The PDK used here is IHP SG13G2 with a modified .lib file: the timing, capacitance and power values were changed, while the .lef, .gds and wire RC files are unchanged. All results below are for the modified .lib, and differ from what the original PDK gives.

<file path="src/rtl/serial_add_pkg.sv">
// serial_add_pkg
// Shared definitions for the bit-serial adder controller.
//   state_t       : controller FSM states (IDLE, RUN, DONE)
//   DEFAULT_WIDTH : default operand/result width in bits
package serial_add_pkg;

  typedef enum logic [1:0] {
    IDLE = 2'd0,
    RUN  = 2'd1,
    DONE = 2'd2
  } state_t;

  localparam int DEFAULT_WIDTH = 8;

endpackage

</file>
<file path="src/rtl/serial_add_ctrl_fa_cell.sv">
// serial_fa_cell
// One-bit full adder built from two half-add stages and an OR for carry.
// Purely combinational; the controller time-multiplexes a single instance.
// Ports:
//   x, y : operand bits
//   cin  : carry in
//   s    : sum bit
//   c    : carry out
module serial_fa_cell (
  input  logic x,
  input  logic y,
  input  logic cin,
  output logic s,
  output logic c
);

  logic p;
  logic g1;
  logic g2;

  // first half add: operands
  assign p  = x ^ y;
  assign g1 = x & y;

  // second half add: propagate with carry in
  assign s  = p ^ cin;
  assign g2 = p & cin;

  assign c  = g1 | g2;

endmodule

</file>
<file path="src/rtl/serial_add_ctrl.sv">
// serial_add_ctrl
// Bit-serial adder controller. Accepts one operand pair through a
// valid/ready handshake, adds it LSB-first over WIDTH clock cycles using a
// single full-add cell, then holds sum/cout until the consumer takes them.
// Optional macro SERIAL_ADD_SUB_EN adds the sub port and the subtract path
// (B inverted, carry-in 1, cout acts as a no-borrow flag).
// Ports:
//   clk, rst    : clock, asynchronous active-high reset
//   start_valid : operand pair valid (IDLE only)
//   start_ready : high in IDLE
//   sub         : subtract select (only with SERIAL_ADD_SUB_EN)
//   a, b        : operands, sampled on the accept edge
//   busy        : high in RUN
//   done_valid  : result valid, high in DONE
//   done_ready  : consumer takes the result (DONE only)
//   sum, cout   : registered result and carry-out
module serial_add_ctrl
  import serial_add_pkg::*;
#(
  parameter int WIDTH = DEFAULT_WIDTH
) (
  input  logic             clk,
  input  logic             rst,
  input  logic             start_valid,
  output logic             start_ready,
`ifdef SERIAL_ADD_SUB_EN
  input  logic             sub,
`endif
  input  logic [WIDTH-1:0] a,
  input  logic [WIDTH-1:0] b,
  output logic             busy,
  output logic             done_valid,
  input  logic             done_ready,
  output logic [WIDTH-1:0] sum,
  output logic             cout
);

  localparam int CNT_W = (WIDTH > 1) ? $clog2(WIDTH) : 1;
  localparam logic [CNT_W-1:0] LAST = CNT_W'(WIDTH - 1);

  state_t state;
  state_t state_nxt;

  logic [WIDTH-1:0] a_sh;
  logic [WIDTH-1:0] b_sh;
  logic [WIDTH-1:0] psum;
  logic [WIDTH-1:0] psum_nxt;
  logic             carry;
  logic [CNT_W-1:0] cnt;
  logic             fa_s;
  logic             fa_c;
  logic             sub_sel;
  logic             accept;
  logic             last;

`ifdef SERIAL_ADD_SUB_EN
  assign sub_sel = sub;
`else
  assign sub_sel = 1'b0;
`endif

  assign accept = start_valid && (state == IDLE);
  assign last   = (cnt == LAST);

  serial_fa_cell u_fa (
    .x   (a_sh[0]),
    .y   (b_sh[0]),
    .cin (carry),
    .s   (fa_s),
    .c   (fa_c)
  );

  // New sum bit enters at the MSB; after WIDTH shifts bit 0 of the result
  // has walked down to bit 0. Written this way so it also holds for WIDTH=1.
  assign psum_nxt = WIDTH'({fa_s, psum} >> 1);

  // FSM state register
  always_ff @(posedge clk or posedge rst) begin
    if (rst) begin
      state <= IDLE;
    end else begin
      state <= state_nxt;
    end
  end

  // FSM next-state and status outputs (decoded from state only)
  always_comb begin
    state_nxt   = state;
    start_ready = 1'b0;
    busy        = 1'b0;
    done_valid  = 1'b0;
    case (state)
      IDLE: begin
        start_ready = 1'b1;
        if (start_valid) state_nxt = RUN;
      end
      RUN: begin
        busy = 1'b1;
        if (last) state_nxt = DONE;
      end
      DONE: begin
        done_valid = 1'b1;
        if (done_ready) state_nxt = IDLE;
      end
      default: state_nxt = IDLE;
    endcase
  end

  // Serial datapath: load on accept, one bit per RUN edge, publish on last
  always_ff @(posedge clk or posedge rst) begin
    if (rst) begin
      a_sh  <= '0;
      b_sh  <= '0;
      psum  <= '0;
      carry <= 1'b0;
      cnt   <= '0;
      sum   <= '0;
      cout  <= 1'b0;
    end else if (accept) begin
      a_sh  <= a;
      // subtract as a + ~b + 1: inverted B with the +1 as carry-in
      b_sh  <= sub_sel ? ~b : b;
      carry <= sub_sel;
      cnt   <= '0;
    end else if (state == RUN) begin
      a_sh  <= a_sh >> 1;
      b_sh  <= b_sh >> 1;
      psum  <= psum_nxt;
      carry <= fa_c;
      cnt   <= cnt + CNT_W'(1);
      if (last) begin
        sum  <= psum_nxt;
        cout <= fa_c;
      end
    end
  end

endmodule

</file>
<file path="config.mk">
export PLATFORM = ihp-sg13g2
export DESIGN_NAME = serial_add_ctrl
export DESIGN_NICKNAME = d
export VERILOG_FILES = /design/src/rtl/serial_add_pkg.sv /design/src/rtl/serial_add_ctrl_fa_cell.sv /design/src/rtl/serial_add_ctrl.sv
export SDC_FILE = /design/constraint.sdc
export NUM_CORES = 1
export LEC_CHECK = 0
export ABC_AREA = 1
export BUFFER_PORTS_ARGS = -buffer_cell sg13g2_buf_1
export CAP_MARGIN = 20
export CORE_MARGIN = 20
export CORE_UTILIZATION = 45
export DETAILED_ROUTE_END_ITERATION = 7
export LIB_FILES = /design/modified/sg13g2_stdcell_typ_1p20V_25C.lib
export PLACE_DENSITY = 0.78
export SYNTH_ARGS = -nofsm -noshare
export SYNTH_HDL_FRONTEND = slang
export SYNTH_SLANG_ARGS = --single-unit
</file>
<file path="constraint.sdc">
create_clock -name clk -period 1.3 [get_ports clk]
set_input_delay 0.26 -clock clk [delete_from_list [all_inputs] [get_ports clk]]
set_output_delay 0.26 -clock clk [all_outputs]
set_load 0.05 [all_outputs]
</file>
<file path="ihp-sg13g2_excerpts/config.mk">
# Some lines of ihp-sg13g2/config.mk
# A value set with ?= is a default, which the design's own settings replace.
export DONT_USE_CELLS += \
sg13g2_lgcp_1 \
sg13g2_sighold \
sg13g2_slgcp_1 \
sg13g2_dfrbp_2
export MIN_ROUTING_LAYER    ?= Metal2
export MAX_ROUTING_LAYER    ?= Metal5
</file>
<file path="ihp-sg13g2_excerpts/tech.lef">
# Some lines of ihp-sg13g2/lef/sg13g2_tech.lef
LAYER Metal2
  TYPE ROUTING ;
  DIRECTION VERTICAL ;
  PITCH 0.48 ;
  WIDTH 0.20 ;
END Metal2
LAYER Metal3
  TYPE ROUTING ;
  DIRECTION HORIZONTAL ;
  PITCH 0.42 ;
  WIDTH 0.20 ;
END Metal3
LAYER Metal4
  TYPE ROUTING ;
  DIRECTION VERTICAL ;
  PITCH 0.48 ;
  WIDTH 0.20 ;
END Metal4
LAYER Metal5
  TYPE ROUTING ;
  DIRECTION HORIZONTAL ;
  PITCH 0.42 ;
  WIDTH 0.20 ;
END Metal5
# Some lines of ihp-sg13g2/lef/sg13g2_stdcell.lef
SITE CoreSite
  CLASS CORE ;
  SIZE 0.48 BY 3.78 ;
END CoreSite
</file>
<file path="ihp-sg13g2_excerpts/setRC.tcl">
# Some lines of ihp-sg13g2/setRC.tcl
# kohm/um and pF/um, for estimates until the routed wires are extracted.
set_layer_rc -layer Metal2 -resistance 2.53519E-03 -capacitance 1.69121E-04
set_layer_rc -layer Metal3 -resistance 1.54329E-03 -capacitance 1.82832E-04
set_layer_rc -layer Metal4 -resistance 6.31424E-04 -capacitance 1.66454E-04
set_layer_rc -layer Metal5 -resistance 6.84051E-04 -capacitance 8.57431E-05
set_wire_rc -signal -resistance 2.07259E-03 -capacitance 1.73072E-04
set_wire_rc -clock -resistance 2.48603E-03 -capacitance 1.44812E-04
</file>
<file path="ihp-sg13g2_excerpts/modified/cells.lib">
/* Modified .lib (not the original IHP SG13G2 values) */
/* An excerpt, not the whole library; the values are the modified ones that the flow read. Cells:
   for some kinds of gate, the type with the most instances after synthesis of the first run. Some
   cells of the worst setup path after synthesis of the first run are included. Delay tables are
   given for some arcs of that path, cut to the rows and columns near its slews and loads. Further
   tables are examples, with their first few index points only. Everything else is left out. */
/* /design/modified/sg13g2_stdcell_typ_1p20V_25C.lib (modified) */
library (sg13g2_stdcell_typ_1p20V_25C) {
  delay_model : table_lookup;
  capacitive_load_unit (1,pf);
  leakage_power_unit : "1pW";
  time_unit : "1ns";
  voltage_unit : "1V";
  input_threshold_pct_fall : 50;
  input_threshold_pct_rise : 50;
  nom_voltage : 1.2;
  output_threshold_pct_fall : 50;
  output_threshold_pct_rise : 50;
  slew_lower_threshold_pct_fall : 20;
  slew_lower_threshold_pct_rise : 20;
  slew_upper_threshold_pct_fall : 80;
  slew_upper_threshold_pct_rise : 80;
  power_lut_template (POWER_7x7ds1) {
    variable_1 : input_transition_time;
    variable_2 : total_output_net_capacitance;
  }
  lu_table_template (TIMING_DELAY_7x7ds1) {
    variable_1 : input_net_transition;
    variable_2 : total_output_net_capacitance;
  }
  power_lut_template (passive_POWER_7x1ds1) {
    variable_1 : input_transition_time;
  }
  cell (sg13g2_buf_2) {
    area : 9.072;
    cell_leakage_power : 163.391;
    pin (X) {
      direction : "output";
      function : "A";
      max_capacitance : 0.6;
      timing () {
        related_pin : "A";
        timing_sense : positive_unate;
        timing_type : combinational;
        cell_rise (TIMING_DELAY_7x7ds1) {
          index_1 ("0.0966, 0.174");
          index_2 ("0.0468, 0.078");
          values ( \
            "0.220729, 0.27931", \
            "0.255175, 0.313845" \
          );
        }
      }
    }
    pin (A) {
      direction : "input";
      capacitance : 0.00220018;
      rise_capacitance : 0.00223692;
      fall_capacitance : 0.00216344;
    }
  }
  cell (sg13g2_dfrbpq_1) {
    area : 48.9888;
    cell_leakage_power : 959.77;
    pin (Q) {
      direction : "output";
      function : "IQ";
      max_capacitance : 0.3;
      timing () {
        related_pin : "CLK";
        timing_sense : non_unate;
        timing_type : rising_edge;
        cell_fall (TIMING_DELAY_7x7ds1) {
          index_1 ("0.0186, 0.0966");
          index_2 ("0.001, 0.0234, 0.039");
          values ( \
            "0.123428, 0.167294, 0.194985", \
            "0.153515, 0.197482, 0.225282" \
          );
        }
      }
    }
    pin (CLK) {
      direction : "input";
      capacitance : 0.0026035;
      rise_capacitance : 0.00279119;
      fall_capacitance : 0.00238453;
      internal_power () {
        rise_power (passive_POWER_7x1ds1) {
          index_1 ("0.0186, 0.0966");
          values ( \
            "0.0113782, 0.0109803" \
          );
        }
      }
    }
    pin (D) {
      direction : "input";
      capacitance : 0.00133444;
      rise_capacitance : 0.00132496;
      fall_capacitance : 0.00134394;
    }
    pin (RESET_B) {
      direction : "input";
      capacitance : 0.00478146;
      rise_capacitance : 0.00479079;
      fall_capacitance : 0.00477368;
    }
    ff (IQ,IQN) {
      clear : "RESET_B'";
      clocked_on : "CLK";
      next_state : "D";
    }
  }
  cell (sg13g2_inv_1) {
    area : 5.4432;
    cell_leakage_power : 56.0728;
    pin (Y) {
      direction : "output";
      function : "!(A)";
      max_capacitance : 0.3;
      timing () {
        related_pin : "A";
        timing_sense : negative_unate;
        timing_type : combinational;
        cell_rise (TIMING_DELAY_7x7ds1) {
          index_1 ("0.0186, 0.0966, 0.174");
          index_2 ("0.001, 0.0234");
          values ( \
            "0.0217986, 0.0899907", \
            "0.0422234, 0.135022", \
            "0.0524269, 0.170692" \
          );
        }
      }
    }
    pin (A) {
      direction : "input";
      capacitance : 0.00318287;
      rise_capacitance : 0.00324031;
      fall_capacitance : 0.00312544;
    }
  }
  cell (sg13g2_mux2_2) {
    area : 19.9584;
    cell_leakage_power : 562.911;
    pin (X) {
      direction : "output";
      function : "(!S*A0)+(S*A1)";
      max_capacitance : 0.6;
      timing () {
        related_pin : "A0";
        timing_sense : positive_unate;
        timing_type : combinational;
        cell_rise (TIMING_DELAY_7x7ds1) {
          index_1 ("0.0186, 0.0966, 0.174");
          index_2 ("0.001, 0.0468, 0.078");
          values ( \
            "0.0828105, 0.154341, 0.195016", \
            "0.117474, 0.189416, 0.230024", \
            "0.142656, 0.216109, 0.256704" \
          );
        }
      }
      internal_power () {
        related_pin : "S";
        rise_power (POWER_7x7ds1) {
          index_1 ("0.0186, 0.0966, 0.174");
          index_2 ("0.001, 0.0468, 0.078");
          values ( \
            "0.00872603, 0.00925024, 0.00930852", \
            "0.00870386, 0.00919102, 0.00923651", \
            "0.00874378, 0.00908215, 0.0091562" \
          );
        }
      }
    }
    pin (A0) {
      direction : "input";
      capacitance : 0.00327105;
      rise_capacitance : 0.00331763;
      fall_capacitance : 0.00322447;
    }
    pin (A1) {
      direction : "input";
      capacitance : 0.00339282;
      rise_capacitance : 0.00343956;
      fall_capacitance : 0.00334608;
    }
    pin (S) {
      direction : "input";
      capacitance : 0.00594977;
      rise_capacitance : 0.00600455;
      fall_capacitance : 0.00589499;
    }
  }
  cell (sg13g2_nand2_1) {
    area : 7.2576;
    cell_leakage_power : 149.492;
    pin (Y) {
      direction : "output";
      function : "!(A*B)";
      max_capacitance : 0.3;
      timing () {
        related_pin : "A";
        timing_sense : negative_unate;
        timing_type : combinational;
        cell_rise (TIMING_DELAY_7x7ds1) {
          index_1 ("0.0186, 0.0966");
          index_2 ("0.001, 0.0234, 0.039");
          values ( \
            "0.01772, 0.067751, 0.101475", \
            "0.0340904, 0.10102, 0.135947" \
          );
        }
      }
      internal_power () {
        related_pin : "B";
        rise_power (POWER_7x7ds1) {
          index_1 ("0.0186, 0.0966");
          index_2 ("0.001, 0.0234, 0.039");
          values ( \
            "0.00157288, 0.00169185, 0.00167195", \
            "0.00144987, 0.00158208, 0.00158627" \
          );
        }
      }
    }
    pin (A) {
      direction : "input";
      capacitance : 0.00265506;
      rise_capacitance : 0.00269343;
      fall_capacitance : 0.00261668;
    }
    pin (B) {
      direction : "input";
      capacitance : 0.00273987;
      rise_capacitance : 0.00284835;
      fall_capacitance : 0.00263138;
    }
  }
  cell (sg13g2_nor2_1) {
    area : 7.2576;
    cell_leakage_power : 148.433;
    pin (Y) {
      direction : "output";
      function : "!(A+B)";
      max_capacitance : 0.3;
      timing () {
        related_pin : "A";
        timing_sense : negative_unate;
        timing_type : combinational;
        cell_rise (TIMING_DELAY_7x7ds1) {
          index_1 ("0.0186, 0.0966, 0.174");
          index_2 ("0.001, 0.0234, 0.039");
          values ( \
            "0.0406895, 0.167729, 0.254815", \
            "0.0636423, 0.197919, 0.285297", \
            "0.076114, 0.22426, 0.312753" \
          );
        }
      }
    }
    pin (A) {
      direction : "input";
      capacitance : 0.00367922;
      rise_capacitance : 0.00364474;
      fall_capacitance : 0.00371371;
    }
    pin (B) {
      direction : "input";
      capacitance : 0.00353206;
      rise_capacitance : 0.00362125;
      fall_capacitance : 0.00344286;
    }
  }
  cell (sg13g2_o21ai_1) {
    area : 9.072;
    cell_leakage_power : 243.149;
    pin (Y) {
      direction : "output";
      function : "!((A1+A2)*B1)";
      max_capacitance : 0.3;
      timing () {
        related_pin : "A1";
        timing_sense : negative_unate;
        timing_type : combinational;
        cell_rise (TIMING_DELAY_7x7ds1) {
          index_1 ("0.0186, 0.0966, 0.174");
          index_2 ("0.001, 0.0234");
          values ( \
            "0.0688467, 0.230336", \
            "0.0982087, 0.263713", \
            "0.117301, 0.292278" \
          );
        }
      }
    }
    pin (A1) {
      direction : "input";
      capacitance : 0.0028321;
      rise_capacitance : 0.00290991;
      fall_capacitance : 0.00275429;
    }
    pin (A2) {
      direction : "input";
      capacitance : 0.0028061;
      rise_capacitance : 0.00296313;
      fall_capacitance : 0.00264907;
    }
    pin (B1) {
      direction : "input";
      capacitance : 0.00269609;
      rise_capacitance : 0.00277168;
      fall_capacitance : 0.0026205;
    }
  }
}
</file>
# results with the modified .lib
-- Word level (Yosys, flattened, before mapping)
Index checks and enable logic that the tools add are counted.
- $add $sub $neg: 1
- multiply operators: 0
- divide/modulo/power cells: 0
- magnitude comparators: 0
- equal/unequal tests: 6
- shift-type cells: 0
- muxes and demuxes: 15
- bitwise logic cells: 6
- reductions and logical operators: 6
- operators with widths (cell ; count):
    2-to-1 mux 8 bit ; 4
    2-to-1 mux 2 bit ; 3
    2-to-1 mux 3 bit ; 2
    inequality test 2 bit (second input constant) ; 3
    case mux 2 bit (3 select lines) ; 1
    AND reduction 3 bit ; 2
    2-to-1 mux 1 bit ; 5
    adder 3 x 1 -> 3 bit (second input constant) ; 1
    == test 3 bit (second input constant) ; 1
    bitwise AND 1 bit ; 2
    == test 2 x 1 -> 1 bit (second input constant) ; 1
    == test 2 bit (second input constant) ; 1
    zero test 2 bit ; 1
    AND reduction 2 bit ; 1
    nonzero test 2 bit ; 1
    XOR 1 bit ; 2
    logical AND 1 bit ; 1
    inverter 1 bit ; 1
    bitwise OR 1 bit ; 1
- register bits after elaboration: 39
- latch bits: 0
- memory bits (writable): 0
- ROM bits: 0
- bits of input ports: 20
- output and inout bits: 12
- word-level logic and storage cells: 42
- memories kept: 0

-- Depth between registers and ports, before layout
Gate-level depths: netlist of the first run.
- depth after elaboration: 5
- mapped depth: 7
- gate-level depth less buffers: 6

-- Modules after synthesis
Synthesis of the first run repeated with hierarchy kept, for this count alone.
- cells, all modules: 199
- area total of the unflattened synthesis: 3191.5 um^2
- modules (own cells, without submodules) (module ; instances ; cells an instance ; area each (um^2) ; sequential area each (um^2)):
    serial_add_ctrl ; 1 ; 187 ; 3089.9 ; 1861.6
    serial_fa_cell ; 1 ; 12 ; 101.6 ; 0.0

-- Least setup slack after synthesis of the first run
Ideal clock, no wire load.
- path kind: register to output
- start: register state[0]
- end: output start_ready
- arrival time: 0.594 ns
- setup slack: 0.446 ns
- stages on the path, launching flop included: 3
- cells stage by stage: dfrbpq_1 nor2_1 buf_2
- cells in the longest elaborated chain, start to end: 2
- ends and longest elaborated chain (item ; RTL line ; RTL):
    start: declaration ; serial_add_ctrl.sv:41 ; state_t state;
    start signal: assignment ; serial_add_ctrl.sv:82 ; state <= state_nxt;
    zero test 2 bit ; serial_add_ctrl.sv:92 ; case (state)
    2-to-1 mux 1 bit ; serial_add_ctrl.sv:92 ;
    end: declaration ; serial_add_ctrl.sv:25 ; output logic start_ready,
Every way passes these cells.

-- Final worst setup path of the first run
- start: register state[1]
- end: output start_ready
The elaborated chain is that of the path after synthesis.

-- Use of the excerpt's cells after synthesis of the first run
- cells by type (library cell ; count ; area (um^2)):
    nand2_1 ; 61 ; 442.7
    dfrbpq_1 ; 38 ; 1861.6
    inv_1 ; 15 ; 81.6
    o21ai_1 ; 13 ; 117.9
    mux2_2 ; 6 ; 119.8
    buf_2 ; 4 ; 36.3
    nor2_1 ; 3 ; 21.8
    types not in the excerpt (8) ; 43 ; 435.5
    all cells ; 183 ; 3117.1

-- Cell delays on the worst setup path before layout of the first run
Ideal clock, no wire load.
- path kind: register to output
- launch clock arrival: 0.0000 ns
- arcs (library cell ; pins ; edge in and out ; slew at the input (ns) ; output load (pF) ; arc delay (ns) ; output arrival (ns)):
    dfrbpq_1 ; CLK->Q ; rise->fall ; 0.0000 ; 0.0152 ; 0.1441 ; 0.1441
    nor2_1 ; A->Y ; fall->rise ; 0.0442 ; 0.0183 ; 0.1484 ; 0.2925
    buf_2 ; A->X ; rise->rise ; 0.1634 ; 0.0741 ; 0.3018 ; 0.5944
- arrival time: 0.5944 ns
- data required time: 1.0400 ns
- setup slack: 0.4456 ns

# results with the modified .lib
==> impl_metrics.py, run 1 <==
metrics = {
    "route": {
        "drc_errors": 0,
        "drtIter0Drc": 41,
        "wl_metal4_um": 112,
        "wl_per_cell_um": 21.1,
        "route.vias.total": 1299,
        "finalWirelength_um": 5000,
        "wl_metal2_um": 2770,
        "metal3_length_um": 2120,
        "avgViaCountPerCell": 5.48,
        "ant_nets": 0,
        "dr.pass1.iters": 4,
    },
    "timing": {
        "clock_skew_ns": 0.00552,
        "hold_viol_final": 0,
        "max_freq_mhz": 859,
        "worstMarginPinSlew_ns": 0.302,
        "slew_headroom_pct": 87.9,
        "fin_crit_ns": 1.16,
        "fin_tns_setup_ns": 0,
        "timing.final.max_slew_violations": 0,
        "drv_fanout": 0,
        "setup_violations": 0,
        "finalCritPeriodShare_pct": 89.5,
        "rsz0062_at_grt": "no",
    },
    "synthesis": {
        "synth_seq_cells": 38,
        "yosysSeqAreaShare_pct": 59.7,
        "syn_area_um2": 3120,
        "syn_inst": 183,
        "synthesis.nets": 203,
        "yosysUniqueCellTypes": 15,
        "yosys_warnings": 1,
        "avgSynthCellArea_um2": 17.0,
    },
    "power_and_ir_drop": {
        "pwr-share-clk_pct": 11.8,
        "p_sw_mw": 1.11,
        "comb_power_share_pct": 25.3,
        "power_mw": 3.99,
        "power.density_nw_per_um2": 1130,
        "p_leak_nw": 254,
        "p_seq_share_pct": 62.9,
        "switching_share_pct": 27.8,
        "p_int_mw": 2.88,
        "peakVddDrop_mv": 9.68,
    },
    "clock_tree": {
        "cts_buffers": 9,
        "htree_num_levels": 3,
        "clkTransAtPathRegs_ns": 0.06,
        "cts_root_buf": "buf_4",
        "worstSkewPairLatency_ns": 0.31,
        "cts_tree": "done",
        "postCtsSetupBuffers": 0,
        "cts_sinks": 38,
        "cts.path.max_buffers": 2,
    },
    "hold_path": {
        "min_from": "a[2]",
        "hold_class": "input pin to flop",
        "worstHoldPathCells": 3,
        "holdPathEnd": "a_sh[2]",
    },
    "die": {
        "row_count": 21,
        "coreArea_um2": 6590,
        "chipHeight_um": 123,
        "die_w_um": 123,
        "io_pins": 32,
        "initial_core_util_pct": 47.3,
        "die_area_um2": 15200,
        "tapCellCount": 0,
    },
    "critical_path": {
        "slowest_stage": "buf_1",
        "end_kind": "primary output",
        "cp_cell_sequence": "nor2_1 -> buf_1",
        "critical_path_class": "flop to primary output",
        "cp_top_family": "buffers and inverters",
        "crit_buf_inv": 1,
        "worstPathRequired_ns": 1.04,
        "cp.arrival_ns": 0.90,
        "cp_max_fo": 2,
        "ff2ff_setup_slack_ns": 0.39,
        "cp-start-kind": "flop",
        "rr_startpoint": "state[1]",
        "r2r_cells": 5,
        "cpPeakStageDelay_ns": 0.31,
        "rr_endpoint": "a_sh[3]",
    },
    "final_layout": {
        "drive_gt1_share_pct": 8.86,
        "syn2layout_area_growth_pct": 12.9,
        "antenna_cells": 0,
        "n_fill_cell": 364,
        "layout_commonest_cell": "nand2_1",
        "nets": 257,
        "final_cells": 237,
        "final_cell_mix": "nand2_1 (61), buf_1 (49), dfrbpq_1 (38)",
    },
    "place": {
        "dp.cells": 226,
        "gp_congestion": 0.510,
        "portBuffers": 31,
        "place_hpwl_um": 3930,
    },
    "global_route": {
        "grt_pass1_vias": 1375,
        "grt_max_degree": 9,
        "grt_pass1_wl_um": 8080,
        "overflow": 0,
        "grt_use_total_pct": 4.90,
        "antenna_found_initial": 0,
    },
    "flow_run": {
        "cap_violations": 0,
    },
    "run_status": {
        "outcome": "complete, no violations",
    },
}
[cells in the mapped netlist]
| library cell | number | share of area (%) |
|---|---|---|
| buf_8 | 3 | 2.3 |
| inv_1 | 15 | 2.6 |
| buf_1 | 1 | 0.23 |
| mux2_2 | 6 | 3.8 |
| nor2_1 | 3 | 0.70 |
| nand3_1 | 33 | 9.6 |
| inv_2 | 1 | 0.23 |
| nand2_2 | 1 | 0.35 |
| dfrbpq_1 | 38 | 60 |
| nand2b_1 | 2 | 0.58 |
| nor2_2 | 1 | 0.35 |
| buf_2 | 4 | 1.2 |
| o21ai_1 | 13 | 3.8 |
| nand2_1 | 61 | 14 |
| inv_4 | 1 | 0.35 |
[layout make-up]
| cell class | count | area, µm² | share of cell area [%] |
|---|---|---|---|
| timing repair buffer | 51 | 374 | 10.6 |
| multi-input combinational | 120 | 1040 | 29.6 |
| sequential | 38 | 1860 | 52.9 |
| inverter | 17 | 99.8 | 2.84 |
| clock inverter | 2 | 10.9 | 0.309 |
| clock buffer | 9 | 131 | 3.71 |
[how the worst max path moves through the flow]
stage / endpoint / start / cells after the start
3_3_place_gp: sum[1] / rst / 3
6_report: start_ready / state[1] / 2
3_5_place_dp: b_sh[0] / rst / 3
2_1_floorplan: a_sh[0] / rst / 1
4_1_cts: busy / state[1] / 4
5_1_grt: start_ready / state[1] / 2
[power groups by stage]
stage / combinational [mW] / clock (mW) / sequential (mW)
3_5_place_dp: 1.02 / 0 / 2.53
6_report: 1.01 / 0.471 / 2.51
5_1_grt: 1.14 / 0.533 / 2.54
4_1_cts: 1.03 / 0.487 / 2.51
2_1_floorplan: 0.656 / 0 / 2.66
3_3_place_gp: 0.988 / 0 / 2.52
[per-layer routing]
layer	GRT usage (%)	vias up	part of all wire, %
Metal3	7.38	22	42
Metal2	12.9	553	55
Metal1	-	724	-
Metal4	0	0	2.2
Metal5	0	-	0
[worst register-to-register path: stages, from the launching register on]
cell and delay [ns]:
dfrbpq_1 0.18, nor2_1 0.11, buf_1 0.19, buf_1 0.22
nand3_1 0.09, nand3_1 0.04
[per-stage QoR]
stage          hold slack (ns)  setup slack (ns)  util, %  area (µm²)
3_3_place_gp             0.216             0.341     51.2        3370
3_5_place_dp             0.219             0.319     51.2        3370
2_1_floorplan            0.215             0.238        -        3120
6_report                 0.122             0.136     53.4        3520
5_1_grt                  0.106            0.0540     53.4        3520
4_1_cts                  0.118            0.0365     53.3        3510
[cell families (layout without fill, tap and decap cells)]
group                  Yosys count  after routing  share of synthesized area [%]
and+or+nand+nor                101            101                           25.8
DFF                             38             38                           59.7
buffers and inverters           25             79                           6.87
AOI/OAI and AO/OA               13             13                           3.78
muxes                            6              6                           3.84
[what timing repair did]
| item | CTS | global route |
|---|---|---|
| gates resized for setup | 0 | 2 |
| hold buffers | 0 | 0 |
| endpoints found under the setup margin | 0 | 2 |
[registers in the layout (all words and copies together) (netlist names)]
register / count
cnt: 3
sum: 8
b_sh: 8
a_sh: 8
state: 2
psum: 7
cout: 1
carry: 1
Note: power is estimated with default switching activity, not from simulation.
==> run 2, diff against run 1 <==
--- a/config.mk
+++ b/config.mk
@@ -5,14 +5,14 @@
 export SDC_FILE = /design/constraint.sdc
 export NUM_CORES = 1
 export LEC_CHECK = 0
-export ABC_AREA = 1
+export ABC_AREA = 0
 export BUFFER_PORTS_ARGS = -buffer_cell sg13g2_buf_1
 export CAP_MARGIN = 20
 export CORE_MARGIN = 20
-export CORE_UTILIZATION = 45
+export CORE_UTILIZATION = 30
 export DETAILED_ROUTE_END_ITERATION = 7
 export LIB_FILES = /design/modified/sg13g2_stdcell_typ_1p20V_25C.lib
-export PLACE_DENSITY = 0.78
+export PLACE_DENSITY = 0.58
 export SYNTH_ARGS = -nofsm -noshare
 export SYNTH_HDL_FRONTEND = slang
 export SYNTH_SLANG_ARGS = --single-unit
# results with the modified .lib
==> impl_metrics.py, run 2 <==
metrics = {
    "run_status": {
        "outcome": "complete, no violations",
    },
    "global_route": {
        "antenna_found_initial": 0,
        "metal2_usage_pct": 8.68,
        "grt_pass1_wl_um": 8550,
        "grt_use_total_pct": 3.91,
        "grt_busiest_layer": "Metal2",
        "use_metal4_pct": 0.162,
        "overflow": 0,
        "gr-usage-metal3_pct": 6.97,
        "grt_pass1_vias": 1418,
        "grt_max_degree": 9,
    },
    "critical_path": {
        "end_kind": "primary output",
        "cp.depth": 3,
        "cp_cell_sequence": "buf_2 -> nor2_1 -> buf_4",
        "cp_top_family": "buffers and inverters",
        "critical_path_class": "flop to primary output",
        "cpPeakStageDelay_ns": 0.19,
        "cp-start-kind": "flop",
        "r2r_cells": 4,
        "cp.arrival_ns": 0.92,
        "cp_max_fo": 7,
        "slowest_stage": "buf_4",
        "crit_buf_inv": 2,
        "worstPathRequired_ns": 1.04,
    },
    "final_layout": {
        "drive_gt1_share_pct": 9.09,
        "antenna_cells": 0,
        "final_core_util_pct": 35.7,
        "reg.largest.list": "a_sh x8, b_sh x8, sum x8",
        "syn2layout_area_growth_pct": 13.2,
        "final_cells": 209,
        "final_cell_mix": "buf_1 (46), dfrbpq_1 (38), o21ai_1 (33)",
        "layout_commonest_cell": "buf_1",
        "final_area_um2": 3610,
        "nets": 229,
    },
    "route": {
        "finalWirelength_um": 5440,
        "metal3_length_um": 2650,
        "ant_nets": 0,
        "drc_errors": 0,
        "route.vias.total": 1275,
        "dr.pass1.iters": 4,
        "drtIter0Drc": 60,
        "wl_metal2_um": 2710,
        "wl_metal4_um": 81,
        "avgViaCountPerCell": 6.10,
        "wl_per_cell_um": 26.0,
    },
    "die": {
        "tapCellCount": 0,
        "die_area_um2": 20500,
        "coreArea_um2": 10100,
        "die_w_um": 143,
        "io_pins": 32,
        "initial_core_util_pct": 31.5,
        "row_count": 26,
        "chipHeight_um": 143,
    },
    "clock_tree": {
        "htree_num_levels": 3,
        "cts.path.max_buffers": 2,
        "worstSkewPairLatency_ns": 0.31,
        "clkTransAtPathRegs_ns": 0.06,
        "cts_root_buf": "buf_4",
        "cts_tree": "done",
        "cts_buffers": 9,
        "cts_sinks": 38,
    },
    "timing": {
        "rsz0062_at_grt": "no",
        "fin_crit_ns": 1.18,
        "clock_skew_ns": 0.00661,
        "setup_slack_ns": 0.116,
        "slew_headroom_pct": 86.6,
        "finalCritPeriodShare_pct": 91.0,
        "fin_tns_setup_ns": 0,
        "setup_violations": 0,
        "timing.final.max_slew_violations": 0,
        "fin_hold_ws_ns": 0.134,
        "worstMarginPinSlew_ns": 0.335,
        "hold_viol_final": 0,
        "max_freq_mhz": 845,
        "drv_fanout": 0,
    },
    "power_and_ir_drop": {
        "p_leak_nw": 484,
        "peakVddDrop_mv": 6.80,
        "power_mw": 4.09,
        "power.density_nw_per_um2": 1130,
    },
    "flow_run": {
        "cap_violations": 0,
    },
    "synthesis": {
        "syn_area_um2": 3180,
        "synth_seq_cells": 38,
        "synthesis.nets": 176,
        "yosysMostFrequentCell": "dfrbpq_1",
        "yosysUniqueCellTypes": 21,
        "avgSynthCellArea_um2": 20.4,
        "synth_top_area_share_pct": 58.5,
        "synth_ff_type": "dfrbpq_1",
        "synth.area.top_cells": "dfrbpq_1 (58%), mux2_1 (11%), o21ai_1 (9.4%)",
        "synth_top_area_cell": "dfrbpq_1",
        "yosys_warnings": 1,
        "syn_inst": 156,
        "ys_top_cells_by_count": "dfrbpq_1 (38), o21ai_1 (33), mux2_1 (19)",
        "yosysSeqAreaShare_pct": 58.5,
    },
    "place": {
        "gp_congestion": 0.508,
        "place_hpwl_um": 4220,
        "dp.cells": 198,
        "preCtsSetupSlack_ns": 0.164,
        "portBuffers": 31,
        "placed_area_um2": 3440,
    },
    "hold_path": {
        "worstHoldPathCells": 3,
        "hold_class": "input pin to flop",
    },
}
## run 2: cell count changes in the layout (fill, tap and decap cells not counted), sizes merged, moves of 2 or more
cell and delta:
nand2 -60, nand3 -32, o21ai +20, a22oi +18, inv -14, mux2 +13
nor2b +13, buf +3, a21oi +2, nand3b +2, xnor2 +2
## run 2: path summary, 6_finish.rpt
path                            startpoint     endpoint  slack [ns]
worst max-delay path              state[0]  start_ready        0.12
worst min register to register     b_sh[7]      b_sh[7]        0.25
worst min-delay path            done_ready     state[1]        0.13
worst max register to register    state[0]       sum[6]        0.23
min in group asynchronous              rst     state[1]        0.22
max in group asynchronous              rst       cnt[0]        0.73
## run 2: logic make-up (layout without fill, tap and decap cells)
kind of cell	after synthesis	count (layout)	synth area share (%)
AOI/OAI and AO/OA	54	54	16.5
DFF	38	38	58.5
and+or+nand+nor	28	28	8.15
muxes	19	19	10.8
buffers and inverters	15	68	5.13
xor gates and xnor gates	2	2	0.912
## run 2: layer usage
layer / vias up / part of all wire (%)
Metal1: 697 / -
Metal2: 568 / 50
Metal3: 10 / 49
Metal4: 0 / 1.5
Metal5: - / 0
## run 2: worst register-to-register path, stage delays in order (launching register included)
cell      delay (ns)
dfrbpq_1        0.20
nor2b_2         0.16
and3_1          0.27
buf_2           0.19
mux2_1          0.16
## run 2: report_power, final
group | switching, mW | internal, mW
Combinational | 0.641 | 0.417
Sequential | 0.226 | 2.34
Clock | 0.250 | 0.221
Total | 1.12 | 2.97
## run 2: cell type report
class | count | area [µm²]
repair buffers | 54 | 426
multi-input cells | 103 | 1160
flip-flops and latches | 38 | 1860
clock inverters | 2 | 10.9
clock buffers | 9 | 131
inverters | 3 | 16.3
fillers | 661 | 6490
## run 2: repair_timing
| item | 4_1_cts | 5_1_grt |
|---|---|---|
| gates resized for setup | 2 | 5 |
| hold buffers | 0 | 0 |
| setup buffers | 0 | 0 |
| pin swaps | 0 | 0 |
| setup endpoints to repair | 2 | 3 |
